==> config.mk <==
export PLATFORM = ihp-sg13g2
export DESIGN_NAME = sdram_dwnld_router
export DESIGN_NICKNAME = d
export VERILOG_FILES = /design/src/rtl/sdram_dwnld_router.sv
export SDC_FILE = /design/constraint.sdc
export NUM_CORES = 1
export LEC_CHECK = 0
export BUFFER_PORTS_ARGS = -buffer_cell sg13g2_buf_2
export CAP_MARGIN = 20
export CORE_MARGIN = 20
export CORE_UTILIZATION = 52
export CTS_BUF_LIST = sg13g2_buf_4 sg13g2_buf_8 sg13g2_buf_16
export DETAILED_ROUTE_END_ITERATION = 16
export GPL_ROUTABILITY_DRIVEN = 0
export MAX_ROUTING_LAYER = Metal4
export PLACE_DENSITY_LB_ADDON = 0.15
export SLEW_MARGIN = 20
export SYNTH_ARGS = -nofsm -noshare
export SYNTH_HDL_FRONTEND = slang
export SYNTH_SLANG_ARGS = --single-unit
==> constraint.sdc <==
create_clock -name clk -period 1.7 [get_ports clk]
set_clock_uncertainty 0.1 [all_clocks]
set_input_delay 0.425 -clock clk [delete_from_list [all_inputs] [get_ports clk]]
set_output_delay 0.425 -clock clk [all_outputs]
set_load 0.01 [all_outputs]
==> src/rtl/sdram_dwnld_router.sv <==
// sdram_dwnld_router: turns the ioctl byte stream into SDRAM programming
// requests, skipping the file header and diverting the PROM region.
//
// Build option: define DWNLD_HEADER_EN to strip HEADER leading bytes and
// flag them on `header`; without it `header` is 0 and part = ioctl_addr.
//
// Ports:
//   clk, rst            clock, synchronous active-high reset
//   downloading         download in progress
//   ioctl_addr/dout/wr  loader byte address, byte and one-cycle strobe
//   prog_addr/data/mask SDRAM word address (PROM byte offset), data, mask
//   prog_we, prog_rd    write request held until ack, read tied low
//   prog_ba             target bank
//   prom_we             one-cycle PROM write strobe
//   header              ioctl_addr lies inside the file header
//   sdram_ack           SDRAM accepted the request
module sdram_dwnld_router #(
    parameter int          HEADER     = 16,
    parameter logic [24:0] BA1_START  = 25'h0_0000,
    parameter logic [24:0] BA2_START  = 25'h0_0000,
    parameter logic [24:0] BA3_START  = 25'h0_0000,
    parameter logic [24:0] PROM_START = 25'h1FF_FFFF,
    parameter bit          SWAB       = 1'b0
) (
    input  logic        clk,
    input  logic        rst,
    input  logic        downloading,
    input  logic [24:0] ioctl_addr,
    input  logic [7:0]  ioctl_dout,
    input  logic        ioctl_wr,
    output logic [21:0] prog_addr,
    output logic [15:0] prog_data,
    output logic [1:0]  prog_mask,
    output logic        prog_we,
    output logic        prog_rd,
    output logic [1:0]  prog_ba,
    output logic        prom_we,
    output logic        header,
    input  logic        sdram_ack
);

`ifdef DWNLD_HEADER_EN
    localparam logic [24:0] HDR = 25'(HEADER);
`else
    // Header stripping disabled: HEADER is ignored.
    localparam logic [24:0] HDR = 25'(HEADER) & 25'h0;
`endif

    logic [24:0] w_part;
    logic [25:0] w_dp, w_d3, w_d2, w_d1;
    logic [24:0] w_offset;
    logic [1:0]  w_ba;
    logic        w_prom;
    logic        w_lane;
    logic        w_wr;
    logic        w_sd_wr;
    logic        w_unused;

    logic [21:0] r_addr;
    logic [15:0] r_data;
    logic [1:0]  r_mask;
    logic [1:0]  r_ba;
    logic        r_we;
    logic        r_prom_we;

`ifdef DWNLD_HEADER_EN
    assign header = downloading && (ioctl_addr < HDR);
`else
    assign header = 1'b0;
`endif

    assign w_part = ioctl_addr - HDR;

    // Borrow of a 26-bit subtract gives part < start; the low 25 bits
    // are the offset into that region.
    assign w_dp = {1'b0, w_part} - {1'b0, PROM_START};
    assign w_d3 = {1'b0, w_part} - {1'b0, BA3_START};
    assign w_d2 = {1'b0, w_part} - {1'b0, BA2_START};
    assign w_d1 = {1'b0, w_part} - {1'b0, BA1_START};

    // Highest region first, so equal starts resolve to the higher bank.
    always_comb begin
        w_prom   = 1'b0;
        w_ba     = 2'd0;
        w_offset = w_part;
        if (!w_dp[25]) begin
            w_prom = 1'b1;
        end else if (!w_d3[25]) begin
            w_ba     = 2'd3;
            w_offset = w_d3[24:0];
        end else if (!w_d2[25]) begin
            w_ba     = 2'd2;
            w_offset = w_d2[24:0];
        end else if (!w_d1[25]) begin
            w_ba     = 2'd1;
            w_offset = w_d1[24:0];
        end
    end

    assign w_lane  = w_offset[0] ^ SWAB;
    assign w_wr    = ioctl_wr && downloading && !header;
    assign w_sd_wr = w_wr && !w_prom;

    assign w_unused = ^{w_offset[24:23], w_dp[24:22]};

    always_ff @(posedge clk) begin
        if (rst) begin
            r_addr    <= 22'd0;
            r_data    <= 16'd0;
            r_mask    <= 2'b11;
            r_ba      <= 2'd0;
            r_we      <= 1'b0;
            r_prom_we <= 1'b0;
        end else begin
            r_prom_we <= 1'b0;
            if (w_wr) begin
                r_data <= {ioctl_dout, ioctl_dout};
                if (w_prom) begin
                    r_addr    <= w_dp[21:0];
                    r_ba      <= 2'd0;
                    r_mask    <= 2'b10;
                    r_prom_we <= 1'b1;
                end else begin
                    r_addr <= w_offset[22:1];
                    r_ba   <= w_ba;
                    r_mask <= w_lane ? 2'b01 : 2'b10;
                end
            end
            // A new SDRAM write beats a same-cycle ack.
            if (w_sd_wr) begin
                r_we <= 1'b1;
            end else if (sdram_ack || !downloading) begin
                r_we <= 1'b0;
            end
        end
    end

    assign prog_addr = r_addr;
    assign prog_data = r_data;
    assign prog_mask = r_mask;
    assign prog_ba   = r_ba;
    assign prog_we   = r_we;
    assign prom_we   = r_prom_we;
    assign prog_rd   = 1'b0;

endmodule

==> results.py, run 1 <==
metrics = {
    "yosys": {
        "ys_ff_latch": 35,
        "syn_area_um2": 3070,
        "synth_area_leaders": "dfrbpq_1, nand3_1, o21ai_1",
        "synth.most_common_cell": "nand3_1",
        "synth_flop_cell": "dfrbpq_1",
        "yosysUniqueCellTypes": 20,
        "postSynthAreaPerCell_um2": 17.0,
        "ys_warn_count": 1,
        "synthCells": 180,
        "synth_top_area_share_pct": 55.9,
        "yosysSeqAreaShare_pct": 55.9,
        "yosys.area.top_type": "dfrbpq_1",
        "synth.top_cells.by_count": "nand3_1, dfrbpq_1, o21ai_1",
    },
    "clock_tree": {
        "cts_max_path_buffers": 2,
        "cts_sinks": 35,
        "path_clk_slew_ps": 40,
        "cts_htree_levels": 3,
        "cts_resized": 0,
        "cts_tree": "built",
        "clockRootBuffer": "buf_4",
        "cts_buffers": 9,
        "clkLatencyLatePin_ps": 220,
        "cts_setup_buffers": 0,
        "postCtsHoldBufs": 0,
    },
    "worst_setup_path": {
        "path_cells": "buf_2, nand4_1, nor4_2, and2_1, buf_2, and3_1",
        "path_class": "in -> reg",
        "worst_path_dominant_cell_family": "simple AND/OR/NAND/NOR gates",
        "worst_ep_arrival_time_ps": 1340,
        "cp_data_required_time_ps": 1700,
        "cp_slowest_stage_delay_ps": 220,
        "path_buf_inv": 2,
        "critPathCaptureType": "flip-flop",
        "cpMostUsedCell": "buf_2",
        "critPathLaunchType": "input pin",
        "crit_path_max_fanout": 8,
        "slowest_stage": "and2_1",
    },
    "timing": {
        "maxSlewViolCount": 0,
        "setup_tns_ps": 0,
        "post-route-period-util_pct": 78.5,
        "worst_pin_slew_ps": 214,
        "drv_fanout": 0,
        "worst_slew_margin_rel_pct": 91.5,
        "setup_violations": 0,
        "rsz0062_at_grt": "false",
        "fmaxAchievable_mhz": 749,
        "period_needed_ps": 1330,
        "hold_viol": 0,
    },
    "die": {
        "die_y_um": 117,
        "dieArea_um2": 13600,
        "rows": 19,
        "fp.dieW_um": 117,
        "tap_cells": 0,
        "coreArea_um2": 5480,
        "io_pins": 84,
        "initial_core_util_pct": 56.0,
    },
    "route": {
        "drt_pass1_iterations": 4,
        "drcViolationCount": 0,
        "ant_nets": 0,
        "num_vias": 1504,
        "viasPerCell": 4.93,
        "drt_wl_total_um": 7040,
        "drt_iter0_markers": 102,
        "routedWlPerCell_um": 23.1,
    },
    "power_and_ir_drop": {
        "power_mw": 1.71,
        "p_per_area_nw_per_um2": 418,
        "p_leak_nw": 111,
        "ir_worst_vdd_v": 0.00311,
    },
    "layout": {
        "final_cell_area_um2": 4080,
        "antenna_cells": 0,
        "nFillCells": 260,
        "fin_util_pct": 74.5,
        "drive_gt1_share_pct": 31.5,
        "stdcell_count": 305,
        "nets": 340,
        "syn2layout_area_growth_pct": 33.1,
    },
    "outcome": {
        "status": "complete, no violations",
    },
    "global_route": {
        "grt_antenna_before_repair": 0,
        "grt_max_degree": 9,
        "grtUsageTotal_pct": 10.3,
        "grt_pass1_wl_um": 10900,
        "grt_pass1_vias": 1619,
        "grt.overflow.total": 0,
    },
    "run": {
        "cap_viol_max_count": 0,
    },
    "hold_path": {
        "worstHoldPathType": "reg -> reg",
    },
    "placement": {
        "dp_cells": 291,
        "port_buffers": 81,
        "post_dp_cell_area_um2": 3920,
        "post-dp-hpwl_um": 5910,
    },
}
==> power breakdown <==
part | switching (mW) | total (mW) | internal (mW)
sequential | 0.0125 | 1.17 | 1.15
combinational | 0.0842 | 0.149 | 0.0646
clock | 0.192 | 0.394 | 0.202
total | 0.289 | 1.71 | 1.42
==> sequential cells by signal (all words and copies together), names as in the netlist <==
| signal | count |
|---|---|
| prog_mask | 2 |
| prom_we | 1 |
| prog_ba | 1 |
| prog_we | 1 |
| prog_addr | 22 |
| prog_data | 8 |
==> area by class of cell <==
class                           instances  area (um2)  area share [%]
Tie cell                               37         269            6.58
Sequential cell                        35        1710            42.0
Clock buffer                            9         131            3.20
Inverter                                2        10.9           0.267
Timing Repair Buffer                  103         902            22.1
Clock inverter                          5        27.2           0.667
Multi-Input combinational cell        114        1030            25.2
==> metrics by stage <==
stage / hold WS (ps) / setup WS, ps
final: 187 / 365
after global routing: 205 / 326
after CTS: 190 / 373
after detailed placement: 180 / 142
after global placement: 175 / 169
after floorplan: 192 / 437
==> final timing paths <==
kind / endpoint / depth (start not counted) / slack [ps] / start
max: prom_we / 6 / 370 / ioctl_addr[22]
min: prog_addr[18] / 2 / 190 / prog_addr[18]
max reg2reg: prog_ba[0] / 2 / 1120 / prog_ba[0]
min reg2reg: prog_addr[18] / 2 / 190 / prog_addr[18]
==> layout by cell type, fill, tap and decap left out <==
cell type  Yosys  routed
and3_1         1       1
nand4_1        6       6
buf_2          6      85
nand3_1       45      45
buf_1         18      18
nand2b_1       1       1
and2_1         2       2
tiehi          1      35
tielo          1       2
inv_1          2       7
o21ai_1       25      25
nand2_1       20      20
a21oi_2        1       1
buf_4          0       9
nor3_1         1       1
nor4_2         1       1
dfrbpq_1      35      35
nor2_1         1       1
a21oi_1       10      10
==> kinds of logic after synthesis <==
kind of cell    synth area share [%]
other cells                    0.473
flops                           55.9
buf+inv                         10.1
compound gates                  10.8
simple gates                    22.7
==> per-layer routing <==
layer	track usage [%]	wire, um	vias to the layer above
Metal1	-	-	855
Metal3	10.0	2660	8
Metal2	20.9	4340	641
Metal5	-	0	-
Metal4	0	34	0
==> worst reg2reg max path, stage by stage, from the launching register on <==
cell and delay [ps]:
dfrbpq_1 200, o21ai_1 120, a21oi_2 40
Note: power is estimated with default switching activity, not from simulation.
==> run 2: changes to the inputs <==
--- a/config.mk
+++ b/config.mk
@@ -8,7 +8,7 @@
 export BUFFER_PORTS_ARGS = -buffer_cell sg13g2_buf_2
 export CAP_MARGIN = 20
 export CORE_MARGIN = 20
-export CORE_UTILIZATION = 52
+export CORE_UTILIZATION = 48
 export CTS_BUF_LIST = sg13g2_buf_4 sg13g2_buf_8 sg13g2_buf_16
 export DETAILED_ROUTE_END_ITERATION = 16
 export GPL_ROUTABILITY_DRIVEN = 0
==> constraint.sdc (replaced) <==
create_clock -name clk -period 1.3 [get_ports clk]
set_clock_uncertainty 0.1 [all_clocks]
set_input_delay 0.325 -clock clk [delete_from_list [all_inputs] [get_ports clk]]
set_output_delay 0.325 -clock clk [all_outputs]
set_load 0.01 [all_outputs]
==> run 2 against run 1 <==
- register-to-register slack lost 400 ps
- global-route usage shrank 0.51 points
- non-clock buffer count grew 25
- design area grew 7.2%
- power grew 32%
- count of clock-buffer cells in the layout is the same
- core utilization shrank 1.8 points
- largest cell class unchanged
- largest power group unchanged
- highest routed layer unchanged
==> results.py, run 2 (synthesized netlist as in run 1, its figures left out) <==
metrics = {
    "route": {
        "drt_pass1_iterations": 4,
        "drt_iter0_markers": 54,
        "ant_nets": 0,
        "viasPerCell": 4.89,
        "drcViolationCount": 0,
        "wl_metal2_um": 4100,
        "routedWlPerCell_um": 21.6,
        "dr_wl_metal3_um": 2930,
        "route.metal4.wl_um": 102,
        "num_vias": 1614,
        "drt_wl_total_um": 7140,
    },
    "layout": {
        "fin_util_pct": 72.7,
        "antenna_cells": 0,
        "stdcell_count": 330,
        "final_cell_mix": "buf_2, nand3_1, buf_1",
        "area.sequential_um2": 1710,
        "final_common_cell": "buf_2",
        "nFillCells": 308,
        "largest_reg_flops": 22,
        "nets": 365,
        "multi_input_area_um2": 1030,
        "drive_gt1_share_pct": 31.2,
        "syn2layout_area_growth_pct": 42.7,
    },
    "worst_setup_path": {
        "path_class": "in -> reg",
        "rrSetupSlack_ps": 720,
        "worst_ep_arrival_time_ps": 1150,
        "cp_data_required_time_ps": 1300,
        "critPathLaunchType": "input pin",
        "crit_path_max_fanout": 8,
        "critPathCaptureType": "flip-flop",
    },
    "timing": {
        "hold_viol": 0,
        "worst_pin_slew_ps": 272,
        "post-route-period-util_pct": 88.8,
        "worst_slew_margin_rel_pct": 89.1,
        "fmaxAchievable_mhz": 867,
        "drv_fanout": 0,
        "setup_tns_ps": 0,
        "setup_violations": 0,
        "rsz0062_at_grt": "false",
        "maxSlewViolCount": 0,
        "period_needed_ps": 1150,
    },
    "clock_tree": {
        "cts_setup_buffers": 0,
        "cts_htree_levels": 3,
        "cts_resized": 0,
        "cts_sinks": 35,
        "cts_max_path_buffers": 2,
        "path_clk_slew_ps": 40,
        "clkLatencyLatePin_ps": 210,
        "postCtsHoldBufs": 0,
        "cts_tree": "built",
        "clockRootBuffer": "buf_4",
        "cts_buffers": 9,
    },
    "power_and_ir_drop": {
        "p_per_area_nw_per_um2": 516,
        "p_clk_share_pct": 22.6,
        "net-switching-power_mw": 0.379,
        "seq_power_share_pct": 67.5,
        "combPwrFrac_pct": 9.9,
        "swShare_pct": 16.8,
        "p_leak_nw": 126,
        "internal-power_mw": 1.88,
        "ir_worst_vdd_v": 0.00366,
    },
    "placement": {
        "post-dp-hpwl_um": 5980,
        "port_buffers": 81,
        "dp_cells": 316,
    },
    "run": {
        "cap_viol_max_count": 0,
    },
    "outcome": {
        "status": "complete, no violations",
    },
    "hold_path": {
        "worstHoldPathType": "in -> reg",
    },
    "die": {
        "fp.dieW_um": 120,
        "dieArea_um2": 14400,
        "die_y_um": 120,
        "initial_core_util_pct": 50.9,
        "rows": 20,
        "io_pins": 84,
        "coreArea_um2": 6020,
        "tap_cells": 0,
    },
    "global_route": {
        "grtUsageTotal_pct": 9.76,
        "grt_max_degree": 9,
        "grt_antenna_before_repair": 0,
        "grt_pass1_vias": 1716,
        "grt.overflow.total": 0,
        "grt_pass1_wl_um": 10900,
    },
}
-- run 2: cell count changes in the layout (fill, tap and decap cells not counted) --
cell / change
buf_1: +18
buf_8: +7
-- run 2: power groups by stage --
stage                     Combinational [mW]  Clock [mW]  Sequential, mW
after floorplan                       0.0806           0            1.55
after global placement                 0.222           0            1.54
after detailed placement               0.225           0            1.54
after CTS                              0.226       0.529            1.52
after global routing                   0.249       0.562            1.53
final                                  0.224       0.511            1.52
-- run 2: critical path, cell delays in order --
cell	delay (ps)
buf_2	60
nand4_1	140
nor4_2	180
and2_1	210
buf_8	120
and3_1	120
-- run 2: cell type report --
class	count	share of cell area, %
Multi-Input combinational cell	114	23.5
Tie cell	37	6.13
Timing Repair Buffer	128	27.4
Clock buffer	9	2.98
Clock inverter	5	0.622
Inverter	2	0.249
Sequential cell	35	39.2
-- run 2: path summary, 6_finish.rpt --
path,startpoint,end,cells past startpoint
min reg2reg,prog_addr[4],prog_addr[4],2
max,ioctl_addr[22],prom_we,6
max reg2reg,prog_ba[0],prog_ba[0],2
min,rst,prog_data[12],2
-- run 2: layer usage --
metal	part of all wire, %	track usage (%)
Metal5	0	-
Metal4	1.4	0
Metal3	41	10.4
Metal2	57	18.7
-- run 2: metrics by stage --
step	hold WS, ps	instance area (um2)	setup WS, ps	power, mW
finish	154	4380	146	2.26
global route	138	4380	49.2	2.34
CTS	144	4380	147	2.28
detailed placement	179	4220	-83.5	1.77
global placement	178	4220	-86.5	1.76
floorplan	192	3320	137	1.63
==> run 3: changes to the inputs <==
--- a/config.mk
+++ b/config.mk
@@ -5,6 +5,7 @@
 export SDC_FILE = /design/constraint.sdc
 export NUM_CORES = 1
 export LEC_CHECK = 0
+export ABC_AREA = 1
 export BUFFER_PORTS_ARGS = -buffer_cell sg13g2_buf_2
 export CAP_MARGIN = 20
 export CORE_MARGIN = 20
==> run 3 against run 2 <==
- sequential cell count did not move
- critical path depth rose by 1
- via count fell by 0.37%
- combinational power barely moved
- highest routed layer unchanged
- first-iteration DRC count fell by 15%
- largest cell class unchanged
- routed wire length fell by 0.94%
- cell count did not move
- die area rose by 0.35%
- core utilization fell by 1.8 points
- design area fell by 2.5%
- global-route usage rose by 0.15 points
- register-to-register slack barely moved
==> results.py, run 3 <==
metrics = {
    "route": {
        "num_vias": 1608,
        "drt_iter0_markers": 46,
        "drt_wl_total_um": 7070,
        "routedWlPerCell_um": 21.4,
        "ant_nets": 0,
        "dr_wl_metal3_um": 3300,
        "route.metal4.wl_um": 70,
        "drcViolationCount": 0,
        "drt_pass1_iterations": 4,
        "wl_metal2_um": 3700,
        "viasPerCell": 4.87,
    },
    "clock_tree": {
        "path_clk_slew_ps": 40,
        "clkLatencyLatePin_ps": 220,
        "cts_max_path_buffers": 2,
        "cts_buffers": 9,
        "cts_setup_buffers": 0,
        "cts_htree_levels": 3,
        "clockRootBuffer": "buf_4",
        "cts_sinks": 35,
        "cts_resized": 0,
        "postCtsHoldBufs": 0,
        "cts_tree": "built",
    },
    "die": {
        "initial_core_util_pct": 51.2,
        "coreArea_um2": 6020,
        "tap_cells": 0,
        "die_y_um": 120,
        "fp.dieW_um": 120,
        "rows": 20,
        "io_pins": 84,
        "dieArea_um2": 14400,
    },
    "yosys": {
        "synth.most_common_cell": "dfrbpq_1",
        "yosys.area.top_type": "dfrbpq_1",
        "ys_warn_count": 1,
        "synth_area_leaders": "dfrbpq_1, a21oi_1, nand2_1",
        "synth_top_area_share_pct": 55.6,
        "yosysUniqueCellTypes": 23,
        "syn_area_um2": 3080,
        "yosysSeqAreaShare_pct": 55.6,
        "synthCells": 196,
        "synth.top_cells.by_count": "dfrbpq_1, a21oi_1, nand2_1",
        "ys_ff_latch": 35,
        "synth_flop_cell": "dfrbpq_1",
        "postSynthAreaPerCell_um2": 15.7,
    },
    "worst_setup_path": {
        "path_class": "in -> reg",
        "critPathLaunchType": "input pin",
        "cp_data_required_time_ps": 1300,
        "critPathCaptureType": "flip-flop",
        "worst_path_dominant_cell_family": "buffers and inverters",
        "path_cells": "buf_2, nand2_1, buf_2, buf_1, buf_1, nand2_1, a21oi_1",
        "cp_slowest_stage_delay_ps": 200,
        "crit_path_max_fanout": 8,
        "slowest_stage": "buf_1",
        "path_buf_inv": 4,
        "worst_ep_arrival_time_ps": 1070,
    },
    "timing": {
        "rsz0062_at_grt": "false",
        "setup_tns_ps": 0,
        "period_needed_ps": 1070,
        "hold_viol": 0,
        "post-route-period-util_pct": 82.4,
        "drv_fanout": 0,
        "worst_slew_margin_rel_pct": 92.9,
        "maxSlewViolCount": 0,
        "worst_slack_ps": 229,
        "fmaxAchievable_mhz": 933,
        "setup_violations": 0,
        "worst_pin_slew_ps": 177,
    },
    "placement": {
        "port_buffers": 81,
        "post-dp-hpwl_um": 5900,
        "post_dp_cell_area_um2": 4110,
        "dp_cells": 316,
        "pre_cts_slack_ps": -14.6,
    },
    "power_and_ir_drop": {
        "power_mw": 2.28,
        "ir_worst_vdd_v": 0.00423,
        "p_per_area_nw_per_um2": 534,
        "p_leak_nw": 129,
    },
    "layout": {
        "stdcell_count": 330,
        "largest_reg_flops": 22,
        "final_common_cell": "buf_2",
        "final_cell_area_um2": 4270,
        "nets": 365,
        "final_cell_mix": "buf_2, dfrbpq_1, tiehi",
        "drive_gt1_share_pct": 33.6,
        "antenna_cells": 0,
        "syn2layout_area_growth_pct": 38.4,
    },
    "global_route": {
        "grt.overflow.total": 0,
        "grt_max_degree": 9,
        "grt_pass1_wl_um": 10800,
        "grtUsageTotal_pct": 9.91,
        "grt_pass1_vias": 1680,
        "grt_antenna_before_repair": 0,
    },
    "outcome": {
        "status": "complete, no violations",
    },
    "run": {
        "cap_viol_max_count": 0,
    },
    "hold_path": {
        "worstHoldPathType": "in -> reg",
    },
}
run 3: area by class of cell:
class	instances	area, um2
fill	321	1760
sequential	35	1710
multi-input combinational	125	1110
timing repair buffer	108	958
tie	37	269
clock buffer	9	131
inverter	11	61.7
clock inverter	5	27.2
run 3: worst register-to-register path: stages, from the launching register on:
cell and delay (ps):
dfrbpq_1 190, nand2_1 70, a21oi_1 90
run 3: kinds of logic after synthesis:
kind of cell	share of synthesized area (%)
flip-flops	55.6
buffers and inverters	8.06
AND/OR/NAND/NOR	23.5
AO/OA/AOI/OAI	12.4
other	0.471
run 3: layer usage:
metal	vias up	GRT usage [%]	part of all wire (%)
Metal1	892	-	-
Metal2	698	18.2	52
Metal3	18	11.1	47
Metal4	0	0	0.99
Metal5	-	-	0
run 3: report_power, final:
group,switching (mW),internal [mW]
Sequential,0.0166,1.51
Combinational,0.124,0.103
Clock,0.259,0.265
run 3: path summary, 6_finish.rpt:
| kind | startpoint | to | slack, ps | cells after the start |
|---|---|---|---|---|
| hold / removal | ioctl_addr[15] | prog_addr[14] | 190 | 3 |
| setup / recovery | downloading | prog_addr[20] | 230 | 7 |
| setup reg to reg | prog_addr[20] | prog_addr[20] | 730 | 2 |
| hold reg to reg | prog_data[7] | prog_data[7] | 200 | 2 |
run 3: metrics by stage:
stage          hold slack (ps)  util (%)
2_1_floorplan              198         -
3_3_place_gp               184      68.1
3_5_place_dp               188      68.2
4_1_cts                    178      70.8
5_1_grt                    171      70.8
6_report                   186      70.8
